$ cat src/rtl/inst_fetch_if.sv
// Instruction-memory request/acknowledge bus between the fetch stage and
// instruction memory. At most one request is outstanding at a time.
//   INST_REQ      fetch -> mem  request valid
//   INST_ADDR     fetch -> mem  request address
//   INST_ADDR_OK  mem -> fetch  request accepted this cycle
//   INST_DATA_OK  mem -> fetch  read data valid this cycle
//   INST_RDATA    mem -> fetch  read data
interface inst_fetch_if #(
  parameter int ADDR_W = 32,
  parameter int DATA_W = 32
);
  logic              INST_REQ;
  logic [ADDR_W-1:0] INST_ADDR;
  logic              INST_ADDR_OK;
  logic              INST_DATA_OK;
  logic [DATA_W-1:0] INST_RDATA;

  modport master (
    output INST_REQ, INST_ADDR,
    input  INST_ADDR_OK, INST_DATA_OK, INST_RDATA
  );

  modport slave (
    input  INST_REQ, INST_ADDR,
    output INST_ADDR_OK, INST_DATA_OK, INST_RDATA
  );
endinterface

$ cat src/rtl/inst_fetch.sv
// Instruction-fetch stage between the PC register and the IF/ID boundary.
// Presents PC to instruction memory, waits for the word, hands the PC/word
// pair to decode (buffering it while decode is stalled), asks stall control
// to freeze the PC until the fetch completes, and discards fetched or
// in-flight words on a branch flush.
// Ports:
//   CLK, RST      clock, synchronous active-high reset
//   PC, CE        fetch address and fetch enable from the PC register
//   FLUSH         branch redirect; kills the current fetch and the decode slot
//   ID_STALL      decode cannot accept a new instruction this cycle
//   IF_STALL_REQ  1 = hold PC
//   bus           instruction-memory request/ack bus (master side)
//   ID_PC, ID_INST, ID_VALID  decode slot
module inst_fetch #(
  parameter int ADDR_W = 32,
  parameter int DATA_W = 32
) (
  input  logic              CLK,
  input  logic              RST,
  input  logic [ADDR_W-1:0] PC,
  input  logic              CE,
  input  logic              FLUSH,
  input  logic              ID_STALL,
  output logic              IF_STALL_REQ,
  inst_fetch_if.master      bus,
  output logic [ADDR_W-1:0] ID_PC,
  output logic [DATA_W-1:0] ID_INST,
  output logic              ID_VALID
);

  localparam logic [1:0] S_IDLE = 2'd0;
  localparam logic [1:0] S_REQ  = 2'd1;
  localparam logic [1:0] S_WAIT = 2'd2;
  localparam logic [1:0] S_HOLD = 2'd3;

  logic [1:0]        state_q,     state_d;
  logic              kill_q,      kill_d;
  logic [ADDR_W-1:0] req_pc_q,    req_pc_d;
  logic [ADDR_W-1:0] hold_pc_q,   hold_pc_d;
  logic [DATA_W-1:0] hold_inst_q, hold_inst_d;
  logic [ADDR_W-1:0] id_pc_q,     id_pc_d;
  logic [DATA_W-1:0] id_inst_q,   id_inst_d;
  logic              id_valid_q,  id_valid_d;

  logic completion;

  // A fetch completes when a live word can go straight into decode, either
  // from the bus or from the hold buffer.
  always_comb begin
    completion = ((state_q == S_WAIT) & bus.INST_DATA_OK & ~kill_q & ~ID_STALL)
               | ((state_q == S_HOLD) & ~ID_STALL);
  end

  assign bus.INST_REQ  = (state_q == S_REQ);
  assign bus.INST_ADDR = PC;
  // During a flush the PC must be free to take the redirect target.
  assign IF_STALL_REQ  = ~FLUSH & ~completion;

  assign ID_PC    = id_pc_q;
  assign ID_INST  = id_inst_q;
  assign ID_VALID = id_valid_q;

  // Fetch FSM
  always_comb begin
    state_d     = state_q;
    kill_d      = kill_q;
    req_pc_d    = req_pc_q;
    hold_pc_d   = hold_pc_q;
    hold_inst_d = hold_inst_q;
    if (!CE) begin
      state_d = S_IDLE;
      kill_d  = 1'b0;
    end else begin
      case (state_q)
        S_IDLE: state_d = S_REQ;
        S_REQ: begin
          if (bus.INST_ADDR_OK) begin
            state_d  = S_WAIT;
            req_pc_d = PC;
            // A flush in the accept cycle already dooms this response.
            kill_d   = FLUSH;
          end
        end
        S_WAIT: begin
          if (bus.INST_DATA_OK) begin
            state_d = S_REQ;
            if (kill_q || FLUSH) begin
              kill_d = 1'b0;
            end else if (ID_STALL) begin
              hold_pc_d   = req_pc_q;
              hold_inst_d = bus.INST_RDATA;
              state_d     = S_HOLD;
            end
          end else if (FLUSH) begin
            // Response still in flight: remember to drop it when it lands.
            kill_d = 1'b1;
          end
        end
        S_HOLD: begin
          if (FLUSH || !ID_STALL) state_d = S_REQ;
        end
        default: state_d = S_IDLE;
      endcase
    end
  end

  // Decode slot, in priority order: flush, fetch disabled, stall, load, bubble.
  always_comb begin
    id_pc_d    = id_pc_q;
    id_inst_d  = id_inst_q;
    id_valid_d = id_valid_q;
    if (FLUSH) begin
      id_pc_d    = '0;
      id_inst_d  = '0;
      id_valid_d = 1'b0;
    end else if (!CE) begin
      id_valid_d = 1'b0;
    end else if (ID_STALL) begin
      id_valid_d = id_valid_q;
    end else if (completion) begin
      id_valid_d = 1'b1;
      if (state_q == S_HOLD) begin
        id_pc_d   = hold_pc_q;
        id_inst_d = hold_inst_q;
      end else begin
        id_pc_d   = req_pc_q;
        id_inst_d = bus.INST_RDATA;
      end
    end else begin
      id_valid_d = 1'b0;
    end
  end

  always_ff @(posedge CLK) begin
    if (RST) begin
      state_q     <= S_IDLE;
      kill_q      <= 1'b0;
      req_pc_q    <= '0;
      hold_pc_q   <= '0;
      hold_inst_q <= '0;
      id_pc_q     <= '0;
      id_inst_q   <= '0;
      id_valid_q  <= 1'b0;
    end else begin
      state_q     <= state_d;
      kill_q      <= kill_d;
      req_pc_q    <= req_pc_d;
      hold_pc_q   <= hold_pc_d;
      hold_inst_q <= hold_inst_d;
      id_pc_q     <= id_pc_d;
      id_inst_q   <= id_inst_d;
      id_valid_q  <= id_valid_d;
    end
  end

endmodule
$ cat src/flat_wrapper.sv
// flat-port wrapper written by rule: the top's interface ports become plain ports
module inst_fetch_flat 
#(
  parameter int ADDR_W = 32,
  parameter int DATA_W = 32
)
  (CLK, RST, PC, CE, FLUSH, ID_STALL, IF_STALL_REQ, ID_PC, ID_INST, ID_VALID, bus_INST_REQ, bus_INST_ADDR, bus_INST_ADDR_OK, bus_INST_DATA_OK, bus_INST_RDATA);
  inst_fetch_if #(.ADDR_W(ADDR_W), .DATA_W(DATA_W)) bus_i ();
  input  logic CLK;
  input  logic RST;
  input  logic [ADDR_W-1:0] PC;
  input  logic CE;
  input  logic FLUSH;
  input  logic ID_STALL;
  output logic IF_STALL_REQ;
  output logic [ADDR_W-1:0] ID_PC;
  output logic [DATA_W-1:0] ID_INST;
  output logic ID_VALID;
  output wire logic [$bits(bus_i.INST_REQ)-1:0] bus_INST_REQ;
  output wire logic [$bits(bus_i.INST_ADDR)-1:0] bus_INST_ADDR;
  input wire logic [$bits(bus_i.INST_ADDR_OK)-1:0] bus_INST_ADDR_OK;
  input wire logic [$bits(bus_i.INST_DATA_OK)-1:0] bus_INST_DATA_OK;
  input wire logic [$bits(bus_i.INST_RDATA)-1:0] bus_INST_RDATA;
  assign bus_INST_REQ = bus_i.INST_REQ;
  assign bus_INST_ADDR = bus_i.INST_ADDR;
  assign bus_i.INST_ADDR_OK = bus_INST_ADDR_OK;
  assign bus_i.INST_DATA_OK = bus_INST_DATA_OK;
  assign bus_i.INST_RDATA = bus_INST_RDATA;
  inst_fetch #(.ADDR_W(ADDR_W), .DATA_W(DATA_W)) u_core (.CLK(CLK), .RST(RST), .PC(PC), .CE(CE), .FLUSH(FLUSH), .ID_STALL(ID_STALL), .IF_STALL_REQ(IF_STALL_REQ), .bus(bus_i), .ID_PC(ID_PC), .ID_INST(ID_INST), .ID_VALID(ID_VALID));
endmodule
$ cat config.mk
export PLATFORM = ihp-sg13g2
export DESIGN_NAME = inst_fetch_flat
export DESIGN_NICKNAME = d
export VERILOG_FILES = /design/src/rtl/inst_fetch_if.sv /design/src/rtl/inst_fetch.sv /design/src/flat_wrapper.sv
export SDC_FILE = /design/constraint.sdc
export NUM_CORES = 1
export LEC_CHECK = 0
export ABC_AREA = 1
export BUFFER_PORTS_ARGS = -buffer_cell sg13g2_buf_2
export CORE_MARGIN = 20
export CORE_UTILIZATION = 40
export DETAILED_ROUTE_END_ITERATION = 10
export SLEW_MARGIN = 0
export SYNTH_ARGS = -nofsm -noshare
export SYNTH_HDL_FRONTEND = slang
export SYNTH_SLANG_ARGS = --single-unit
$ cat constraint.sdc
create_clock -name CLK -period 1.4 [get_ports CLK]
set_input_delay 0.14 -clock CLK [delete_from_list [all_inputs] [get_ports CLK]]
set_output_delay 0.14 -clock CLK [all_outputs]
set_load 0.02 [all_outputs]
* Word-level counts from Yosys, hierarchy flattened *
Cells that the tools add are included.

cells by class
  eq/ne operators = 8
  bitwise gates (word level) = 12
  mux-type cells = 14
  reductions and logical operators = 13

operator list
  operator                                              count
  2-to-1 mux 32 bit                                     2
  2-to-1 mux 2 bit                                      5
  AND reduction 3 bit                                   3
  case mux 2 bit (4 select lines)                       1
  != test 3 bit (second input constant)                 2
  inverter 1 bit                                        6
  bitwise AND 1 bit                                     5
  2-to-1 mux 1 bit                                      5
  AND reduction 5 bit                                   1
  equality test 2 bit (second input constant)           2
  != test 2 x 1 -> 1 bit (second input constant)        2
  AND reduction 4 bit                                   1
  OR reduction 2 bit                                    2
  OR reduction 3 bit                                    1
  equality test 2 x 1 -> 1 bit (second input constant)  1
  zero test 2 bit                                       1
  logical OR 1 bit                                      2
  != test 2 bit (second input constant)                 1
  case mux 1 bit (2 select lines)                       1
  nonzero test 2 bit                                    1
  zero test 1 bit                                       1
  OR 1 bit                                              1

storage, ports and cells
  output and inout bits = 99
  input bits = 71
  bits in registers = 164

* Longest topological paths before layout *
Gate-level depths: netlist of run 1.

  depth after elaboration = 7
  mapped depth = 10
  gate-level depth less buffers = 7

* Worst setup path after synthesis of run 1 *
OpenSTA, ideal clock, no wires.

  path kind = register to register
  from = register u_core.state_q[0]
  to = register u_core.id_inst_q[14], in the netlist u_core.ID_INST[14]
  stages on the path, launching flop included = 11
  setup slack = 0.386 ns
  buffers on the path = 4
  arrival time = 0.895 ns
  cells stage by stage = dfrbpq_1 buf_8 inv_8 a21oi_2 nand3_1 buf_4 buf_16 buf_8 nand2b_2 nand2_2 nor2_2

on the way
  longest elaborated chain between the ends = 6
  elaborated cells on any way between the ends = 9
  those cells by class = 2 x eq/ne; 1 x mux; 5 x bitwise; 1 x reduce/logical

RTL lines
  item                             RTL line           source
  from (decl)                      inst_fetch.sv:36   logic [1:0] state_q, state_d;
  from (signal assigned)           inst_fetch.sv:145  state_q <= state_d;
  equality test 2 bit              inst_fetch.sv:50   completion = ((state_q == S_WAIT) & bus.INST_DATA_OK & ~kill_q & ~ID_STALL)
  bitwise AND 1 bit (3 in series)  inst_fetch.sv:50
  OR 1 bit                         inst_fetch.sv:51   | ((state_q == S_HOLD) & ~ID_STALL);
  AND reduction 3 bit (no line)    --
  to (signal assigned)             inst_fetch.sv:151  id_inst_q <= id_inst_d;
  to (decl)                        inst_fetch.sv:42   logic [DATA_W-1:0] id_inst_q, id_inst_d;

Parallel ways exist; a longest one is shown, timed or not.
A chain may end at the register's enable or synchronous reset.

* Final worst setup path of run 1 *
  from = register u_core.state_q[0]
  to = output port IF_STALL_REQ

on the way
  longest elaborated chain between the ends = 7
  elaborated cells on any way between the ends = 9
  those cells by class = 2 x eq/ne; 7 x bitwise

RTL lines
  item                             RTL line            source
  equality test 2 bit              inst_fetch.sv:50
  bitwise AND 1 bit (3 in series)  inst_fetch.sv:50
  OR 1 bit (*)                     inst_fetch.sv:51
  inverter 1 bit (*)               inst_fetch.sv:57    assign IF_STALL_REQ = ~FLUSH & ~completion;
  bitwise AND 1 bit (*)            inst_fetch.sv:57
  to (decl)                        flat_wrapper.sv:15  output logic IF_STALL_REQ;

Every way passes the cells marked *; elsewhere a longest branch is shown, timed or not.

==> results of run 1 <==
## power groups by stage
stage          Combinational (mW)  Clock (mW)  Sequential, mW
6_report                    0.602        4.95            6.44
5_1_grt                     0.667        5.23            6.44
4_1_cts                     0.597        5.02            6.44
3_5_place_dp                0.490           0            6.49
3_3_place_gp                0.487           0            6.49
2_1_floorplan               0.311           0            6.49
## area by class of cell
cell class | instances | area (um2)
Tie cell | 164 | 1190
Clock buffer | 49 | 1500
Clock inverter | 4 | 21.8
Inverter | 107 | 597
Sequential cell | 164 | 8040
Timing Repair Buffer | 357 | 3630
Fill cell | 2050 | 16300
Multi-Input combinational cell | 617 | 5410
## cell usage after synthesis
| cell | instances | area share [%] |
|---|---|---|
| buf_8 | 4 | 0.62 |
| nor3_1 | 1 | 0.060 |
| nor2_1 | 118 | 5.7 |
| buf_2 | 20 | 1.2 |
| tiehi | 1 | 0.048 |
| buf_1 | 58 | 2.8 |
| a21oi_2 | 1 | 0.096 |
| a21oi_1 | 166 | 10 |
| o21ai_1 | 97 | 5.8 |
| nand2b_1 | 49 | 2.9 |
| inv_2 | 1 | 0.048 |
| nor2_2 | 11 | 0.79 |
| inv_8 | 1 | 0.12 |
| nand2_2 | 12 | 0.87 |
| nand2b_2 | 16 | 1.5 |
| nor2b_1 | 71 | 4.3 |
| nand4_1 | 7 | 0.50 |
| nand3_1 | 4 | 0.24 |
| dfrbpq_1 | 164 | 53 |
| inv_1 | 105 | 3.8 |
| nand2_1 | 64 | 3.1 |
| buf_16 | 2 | 0.60 |
| buf_4 | 18 | 1.7 |
## cells by family after synthesis
kind of cell           after synthesis  synth area share (%)
DFF                                164                  53.2
other                                1                0.0481
and+or+nand+nor                    353                  20.0
buffers and inverters              209                  10.9
AOI/OAI and AO/OA                  264                  15.9
## sequential cells by signal, summed over array words and instances (netlist names)
name,count
u_core.ID_INST,32
u_core.ID_PC,32
u_core.ID_VALID,1
u_core.hold_inst_q,32
u_core.hold_pc_q,32
u_core.kill_q,1
u_core.req_pc_q,32
u_core.state_q,2
## worst min-delay path by stage
stage / slack (ns) / startpoint / endpoint
4_1_cts: 0.0002 / RST / u_core.state_q[0]
3_5_place_dp: 0.28 / u_core.hold_pc_q[27] / u_core.hold_pc_q[27]
2_1_floorplan: 0.25 / ID_STALL / u_core.ID_VALID
5_1_grt: 0.006 / RST / u_core.state_q[0]
6_report: 0.02 / RST / u_core.state_q[1]
3_3_place_gp: 0.27 / u_core.hold_pc_q[10] / u_core.hold_pc_q[10]
## repair_timing
action / CTS / global route
endpoints found under the hold margin: 61 / 1
gates resized for setup: 0 / 2
hold buffers: 62 / 1
setup endpoints to repair: 0 / 18
## tightest hold or removal path, stage by stage
cell and delay [ns]:
buf_2 0.06, nor2_1 0.07, nand2_1 0.05, a21oi_1 0.03
## layer usage
metal	global-route usage, %	up-vias	part of all wire [%]
Metal3	11.8	57	46
Metal4	0	0	0.96
Metal2	17.0	2966	53
Metal1	-	4022	-
Metal5	0	-	0
## through the flow
| step | utilization, % | hold slack (ns) | total power, mW |
|---|---|---|---|
| 2_1_floorplan | - | 0.250 | 6.80 |
| 3_3_place_gp | 48.7 | 0.273 | 6.98 |
| 3_5_place_dp | 48.7 | 0.278 | 6.98 |
| 4_1_cts | 55.6 | 0.000155 | 12.1 |
| 5_1_grt | 55.6 | 0.00555 | 12.3 |
| 6_report | 55.6 | 0.0210 | 12.0 |
==> reports/metrics.cfg, run 1 <==
[flow_run]
maxCapViolCount=0

[critical_path]
reg2regPathDepth=9
critPathSlowestCell=dfrbpq_2
critPathTopFamily=buffers and inverters
r2r-start=u_core.state_q[0]
worst_setup_path_end_kind=primary output
crit_required_ns=1.26
worstSetupPathType=flop to primary output
worst-r2r-setup-slack_ns=0.17
crit_cells=5
worst_path_bufs_invs=3
r2r-end=u_core.ID_INST[15]
critical_path_peak_fanout=8
setup.worst_path.start_class=flop
critical_path_arrival_ns=1.12
worstSetupEndpoint=IF_STALL_REQ
critical_path.cell_chain=inv_8 > a21oi_2 > buf_1 > a21oi_1 > buf_2
worstSetupStartpoint=u_core.state_q[0]
cpPeakStageDelay_ns=0.25

[logic_synthesis]
synthesis.area_per_instance_um2=15.2
postSynthCellCount=991
yosysWarningCount=1
yosysUniqueCellTypes=23
synth.yosys.seq_area_share_pct=53.2
synth_seq_cells=164
mapped_area_mm2=0.0151

[timing]
period_minus_slack_ns=1.26
fanout_violations=1
final.setup.worst_slack_ns=0.140
timing.setup.tns_ns=0
slew_viol_final=0
final-hold-violation-count=0
max_freq_mhz=794
slew_headroom_pct=92.1
timing.final.setup_violations=0
worstMarginPinSlew_ns=0.199
rsz0062_at_grt=no
final_worst_clock_skew_ns=0.00891
min_period_over_period_pct=90.0

[layout]
fin_area_mm2=0.0204
antenna_cells=0
drive_above_1_share_pct=20.5
fin_nets=1531
final_cells=1462
layout_commonest_cell=buf_2
syn2layout_area_growth_pct=35.0
final_cell_mix=buf_2, a21oi_1, tiehi, dfrbpq_1, nor2_1

[outcome]
failed_checks=max-fanout violations
status=finished with violations

[cts]
h-tree-depth=5
clockRootBuffer=buf_8
cts_tree=done
clkLatencyLatePin_ns=0.38
clk_pin_slew_ns=0.03
clock_sinks=164
postCtsSetupRepairBufs=0
clock_tree.buffer_depth=3
tritoncts.num_buffers=49

[die]
fp.dieH_um=234
std_cell_rows=50
initial_utilization_pct=41.2
ioPinCount=170
die_w_um=234
tapCellCount=0
placeableCoreArea_mm2=0.0367
dieArea_mm2=0.0549

[routing]
route.detailed.wl_per_inst_um=20.1
metal3WireLength_um=13500
metal4_length_um=281
metal2Wirelength_um=15600
detail_route.first_pass.iterations=4
postRouteWirelength_um=29400
antenna_left=0
viasPerCell=4.82
drc_violation_count_after_routing=0
first_iter_violations=225
dr_total_vias=7045

[place]
post-place-cells=1346
dpl_worst_slack_ns=0.113
cell_area_reported_after_detailed_placement_mm2=0.0178
port_buffers=169
routabilityCongestion=0.561
place_hpwl_um=22600

[pwr]
pwr-share-clk_pct=41.3
static-leakage-power_nw=1150
ir_drop_mv=8.06
pwr_density_cell_mw_per_mm2=588
combPwrFrac_pct=5.0
netSwitchingFraction_pct=15.8
power.net_switching_mw=1.89
seq_power_share_pct=53.7
cellInternalPower_mw=10.1

[grt]
grt_max_degree=17
globalRouteOverflowTotal=0
grt_pass1_wl_um=45500
grt_util_all_layers_pct=7.07
via_count_of_the_first_global_routing_pass=7393
number_of_antenna_violations_at_the_first_check_in_global_routing=0

[hold_path]
holdPathStages=4
hold_path_class=input pin to flop

Power figures use the tool's default switching activity.
==> run 2, diff against run 1 <==
--- a/config.mk
+++ b/config.mk
@@ -5,7 +5,6 @@
 export SDC_FILE = /design/constraint.sdc
 export NUM_CORES = 1
 export LEC_CHECK = 0
-export ABC_AREA = 1
 export BUFFER_PORTS_ARGS = -buffer_cell sg13g2_buf_2
 export CORE_MARGIN = 20
 export CORE_UTILIZATION = 40
==> run 2 against run 1 <==
Compared with the run above: the flow still finishes with violations (max-fanout violations); core utilization is 1.5 points lower; non-clock buffer count shrank 10; count of clock-buffer cells in the layout did not move; combinational power fell by 10%; via count shrank 7.0%; critical path depth stayed put; worst hold slack improved by 0.014 ns; critical path type unchanged; highest routed layer unchanged.
==> reports/metrics.cfg, run 2 <==
[timing]
rsz0062_at_grt=no
worstMarginPinSlew_ns=0.268
hold_slack_ns=0.0355
period_minus_slack_ns=1.25
final.setup.worst_slack_ns=0.154
max_freq_mhz=802
timing.setup.tns_ns=0
min_period_over_period_pct=89.0
timing.final.setup_violations=0
fanout_violations=1
final-hold-violation-count=0
slew_headroom_pct=89.3
slew_viol_final=0
final_worst_clock_skew_ns=0.0112

[layout]
fin_nets=1378
layout_commonest_cell=buf_2
drive_above_1_share_pct=32.5
final_cells=1309
syn2layout_area_growth_pct=32.9
final_cell_mix=buf_2, dfrbpq_1, tiehi, nor2_1, nand2_2
fin_util_pct=54.1
antenna_cells=0

[grt]
number_of_antenna_violations_at_the_first_check_in_global_routing=0
via_count_of_the_first_global_routing_pass=7213
grt_util_all_layers_pct=7.56
grt_pass1_wl_um=48500
globalRouteOverflowTotal=0
grt_max_degree=17

[cts]
clk_pin_slew_ns=0.03
cts_hold_repair.buffers=68
h-tree-depth=5
postCtsResizedCells=0
clkLatencyLatePin_ns=0.37
postCtsSetupRepairBufs=0
cts_tree=done
tritoncts.num_buffers=49
clock_sinks=164
clockRootBuffer=buf_8
clock_tree.buffer_depth=3

[place]
port_buffers=169
post-place-cells=1188
dpl_worst_slack_ns=0.147
routabilityCongestion=0.528
place_hpwl_um=24200

[critical_path]
critPathSlowestCell=dfrbpq_1
worstSetupPathType=flop to primary output
crit_required_ns=1.26
critical_path_arrival_ns=1.11
setup.worst_path.start_class=flop
worst_setup_path_end_kind=primary output
critical_path_peak_fanout=6
critical_path.cell_chain=buf_1 > inv_1 > nor2_1 > a21oi_1 > buf_2
cpPeakStageDelay_ns=0.22

[logic_synthesis]
yosysMostFrequentCell=dfrbpq_1
post_synth_most_frequent_cells=dfrbpq_1, nor2_1, nand2_2, nand2_1, nor3_1
synth_seq_cells=164
synthesis.area_per_instance_um2=18.2
yosysUniqueCellTypes=26
synth.yosys.seq_area_share_pct=52.4
postSynth.topFlopCell=dfrbpq_1
mapped_area_mm2=0.0153
synth_top_cell_area_share_pct=52.4
yosysWarningCount=1
postSynthCellCount=840
synth.top_cells.by_area=dfrbpq_1, nand2_2, mux2_1
synth_top_cell_by_area=dfrbpq_1

[routing]
drc_violation_count_after_routing=0
postRouteWirelength_um=31600
viasPerCell=5.01
dr_total_vias=6552
antenna_left=0
detail_route.first_pass.iterations=4
route.detailed.wl_per_inst_um=24.1
first_iter_violations=283

[die]
std_cell_rows=51
ioPinCount=170
fp.dieH_um=236
placeableCoreArea_mm2=0.0377
die_w_um=236
initial_utilization_pct=40.7
tapCellCount=0
dieArea_mm2=0.0556

[flow_run]
maxCapViolCount=0

[pwr]
ir_drop_mv=20.5
static-leakage-power_nw=1220
pwr_density_cell_mw_per_mm2=584

[outcome]
status=finished with violations
failed_checks=max-fanout violations

[hold_path]
hold_path_class=input pin to flop

==> run 2: cell types whose count changed after synthesis, sizes merged, moves of 64 or more <==
cell / before / now
nand2: 76 / 196
nor3: 1 / 68
o21ai: 97 / 2
inv: 107 / 3
a21oi: 167 / 99
nor2b: 71 / 3
mux2: 0 / 64
==> run 2: per-layer routing <==
metal	vias to the layer above	routed length, um	GRT usage (%)
Metal1	3639	-	-
Metal2	2871	17500	18.8
Metal3	42	13800	12.2
Metal4	0	176	0
Metal5	-	0	0
==> run 2: critical path, delay by kind of cell, from the launching register on <==
kind                   cells  cell delay (ns)
and+or+nand+nor            1             0.09
DFF                        1             0.22
buffers and inverters      3             0.34
AOI/OAI and AO/OA          1             0.08
==> run 2: path summary, 6_finish.rpt <==
kind / from / end / slack [ns] / depth (start not counted)
worst min-delay path: CE / u_core.state_q[1] / 0.04 / 3
worst max-delay path: u_core.state_q[1] / IF_STALL_REQ / 0.15 / 5
worst min register to register: u_core.hold_inst_q[19] / u_core.hold_inst_q[19] / 0.30 / 2
worst max register to register: u_core.state_q[0] / u_core.hold_pc_q[23] / 0.15 / 6
==> run 2: area by class of cell <==
| cell class | count | area, um2 |
|---|---|---|
| Clock buffer | 49 | 1500 |
| Clock inverter | 4 | 21.8 |
| Fill cell | 2078 | 17300 |
| Inverter | 3 | 16.3 |
| Multi-Input combinational cell | 578 | 6000 |
| Sequential cell | 164 | 8030 |
| Tie cell | 164 | 1190 |
| Timing Repair Buffer | 347 | 3610 |
==> run 2: power by group <==
group,internal (mW),switching (mW)
combinational,0.260,0.279
sequential,6.38,0.0152
clock,3.40,1.57
total,10.0,1.87
==> run 2: kinds of logic (layout without fill, tap and decap cells) <==
family | after synthesis | after routing | synth area share, %
and+or+nand+nor | 409 | 409 | 23.2
buffers and inverters | 97 | 403 | 8.40
DFF | 164 | 164 | 52.4
other | 1 | 164 | 0.0473
muxes | 64 | 64 | 7.58
AOI/OAI and AO/OA | 105 | 105 | 8.40
==> run 2: through the flow <==
step / power, mW / area (um2)
floorplan: 6.70 / 16500
global placement: 6.87 / 17700
detailed placement: 6.87 / 17700
CTS: 12.0 / 20400
global route: 12.2 / 20400
finish: 11.9 / 20400
==> run 3, diff against run 2 <==
==> constraint.sdc (replaced) <==
create_clock -name CLK -period 1.6 [get_ports CLK]
set_input_delay 0.16 -clock CLK [delete_from_list [all_inputs] [get_ports CLK]]
set_output_delay 0.16 -clock CLK [all_outputs]
set_load 0.02 [all_outputs]
==> run 3 against run 2 <==
Compared with the run above: critical path type is now flop to flop; sequential power shrank 13%; worst hold slack lost 0.0095 ns; design area shrank 0.78%; core utilization shrank 0.42 points; die area is the same; combinational power shrank 14%; first-iteration DRC count shrank 13%; the run still ends with max-fanout violations unresolved.
==> reports/metrics.cfg, run 3 (same netlist as run 2, synthesis figures left out) <==
[outcome]
status=finished with violations
failed_checks=max-fanout violations

[critical_path]
worst-r2r-setup-slack_ns=0.17
cpPeakStageDelay_ns=0.27
r2r-end=u_core.hold_pc_q[9]
crit_cells=6
setup.worst_path.start_class=flop
critPathTopFamily=simple AND/OR/NAND/NOR gates
critical_path.cell_chain=nand3b_1 > nor4_2 > buf_2 > buf_1 > nand2_2 > a21oi_2
worstSetupEndpoint=u_core.hold_pc_q[9]
reg2regPathDepth=6
worst_setup_path_end_kind=flop
r2r-start=u_core.state_q[1]
worstSetupStartpoint=u_core.state_q[1]
worstSetupPathType=flop to flop
critPathSlowestCell=buf_1
crit_required_ns=1.84
critical_path_peak_fanout=8
worst_path_bufs_invs=2
critical_path_arrival_ns=1.66

[grt]
globalRouteOverflowTotal=0
grt_max_degree=17
via_count_of_the_first_global_routing_pass=7267
grt_pass1_wl_um=49000
grt_util_all_layers_pct=7.67
number_of_antenna_violations_at_the_first_check_in_global_routing=0

[flow_run]
maxCapViolCount=0

[routing]
metal4_length_um=309
viasPerCell=5.06
dr_total_vias=6576
drc_violation_count_after_routing=0
detail_route.first_pass.iterations=4
metal3WireLength_um=14500
metal2Wirelength_um=17300
first_iter_violations=247
antenna_left=0
route.detailed.wl_per_inst_um=24.7
postRouteWirelength_um=32100

[timing]
min_period_over_period_pct=89.2
period_minus_slack_ns=1.43
worstMarginPinSlew_ns=0.295
max_freq_mhz=701
slew_headroom_pct=88.2
slew_viol_final=0
fanout_violations=1
final_worst_clock_skew_ns=0.00771
timing.final.setup_violations=0
final-hold-violation-count=0
rsz0062_at_grt=no
timing.setup.tns_ns=0

[place]
place_hpwl_um=24300
cell_area_reported_after_detailed_placement_mm2=0.0176
port_buffers=169
routabilityCongestion=0.528

[die]
dieArea_mm2=0.0556
std_cell_rows=51
tapCellCount=0
die_w_um=236
ioPinCount=170
initial_utilization_pct=40.7
placeableCoreArea_mm2=0.0377
fp.dieH_um=236

[cts]
tritoncts.num_buffers=49
h-tree-depth=5
clock_sinks=164
clkLatencyLatePin_ns=0.37
cts_tree=done
clockRootBuffer=buf_8
postCtsSetupRepairBufs=0
clock_tree.buffer_depth=3
clk_pin_slew_ns=0.02

[pwr]
static-leakage-power_nw=1220
pwr_density_cell_mw_per_mm2=514
ir_drop_mv=12.0

[layout]
layout_commonest_cell=buf_2
antenna_cells=0
drive_above_1_share_pct=31.6
final_cell_mix=buf_2, dfrbpq_1, tiehi, nor2_1, nand2_2
syn2layout_area_growth_pct=31.9
sequential_area_mm2=0.00803
num-fill-cells=2085
fin_area_mm2=0.0202
multiInputGateArea_mm2=0.00600
fin_nets=1368

[hold_path]
hold_path_class=input pin to flop

-- run 3: per-layer routing --
layer	GRT usage (%)	share of wire (%)	vias up
Metal1	-	-	3617
Metal2	18.6	54	2907
Metal3	12.7	45	50
Metal4	0	0.96	2
Metal5	0	0.037	-
-- run 3: cell type report --
cell class | count | share of cell area, %
Sequential cell | 164 | 39.7
Multi-Input combinational cell | 578 | 29.7
Timing Repair Buffer | 337 | 17.1
Clock buffer | 49 | 7.44
Tie cell | 164 | 5.89
Clock inverter | 4 | 0.108
Inverter | 3 | 0.0808
-- run 3: worst reg2reg max path, stage delays in order, from the launching register on --
cell,delay (ns)
dfrbpq_1,0.25
nand3b_1,0.20
nor4_2,0.24
buf_2,0.18
buf_1,0.27
nand2_2,0.11
a21oi_2,0.06
-- run 3: what timing repair did --
action | CTS | global route
gates resized for setup | 0 | 0
hold buffers | 67 | 0
endpoints found under the hold margin | 65 | 0
-- run 3: worst min path at each step --
| stage | startpoint | to | depth (start not counted) |
|---|---|---|---|
| floorplan | FLUSH | u_core.ID_VALID | 1 |
| global route | PC[21] | u_core.req_pc_q[21] | 3 |
| detailed placement | u_core.hold_pc_q[15] | u_core.hold_pc_q[15] | 2 |
| global placement | u_core.hold_pc_q[26] | u_core.hold_pc_q[26] | 2 |
| finish | PC[21] | u_core.req_pc_q[21] | 3 |
| CTS | PC[21] | u_core.req_pc_q[21] | 3 |
-- run 3: per-stage QoR --
stage	hold slack (ns)	cells	setup slack [ns]	util [%]	power [mW]
2_1_floorplan	0.219	1003	0.539	-	5.86
3_3_place_gp	0.287	1179	0.195	46.7	6.00
3_5_place_dp	0.289	1179	0.155	46.7	6.00
4_1_cts	0.00500	1299	0.141	53.7	10.4
5_1_grt	0.0115	1299	0.0120	53.7	10.7
6_report	0.0259	1299	0.173	53.7	10.4
-- run 3: where the power goes --
group          switching, mW  internal [mW]
combinational          0.241          0.220
clock                   1.36           2.97
sequential            0.0138           5.58
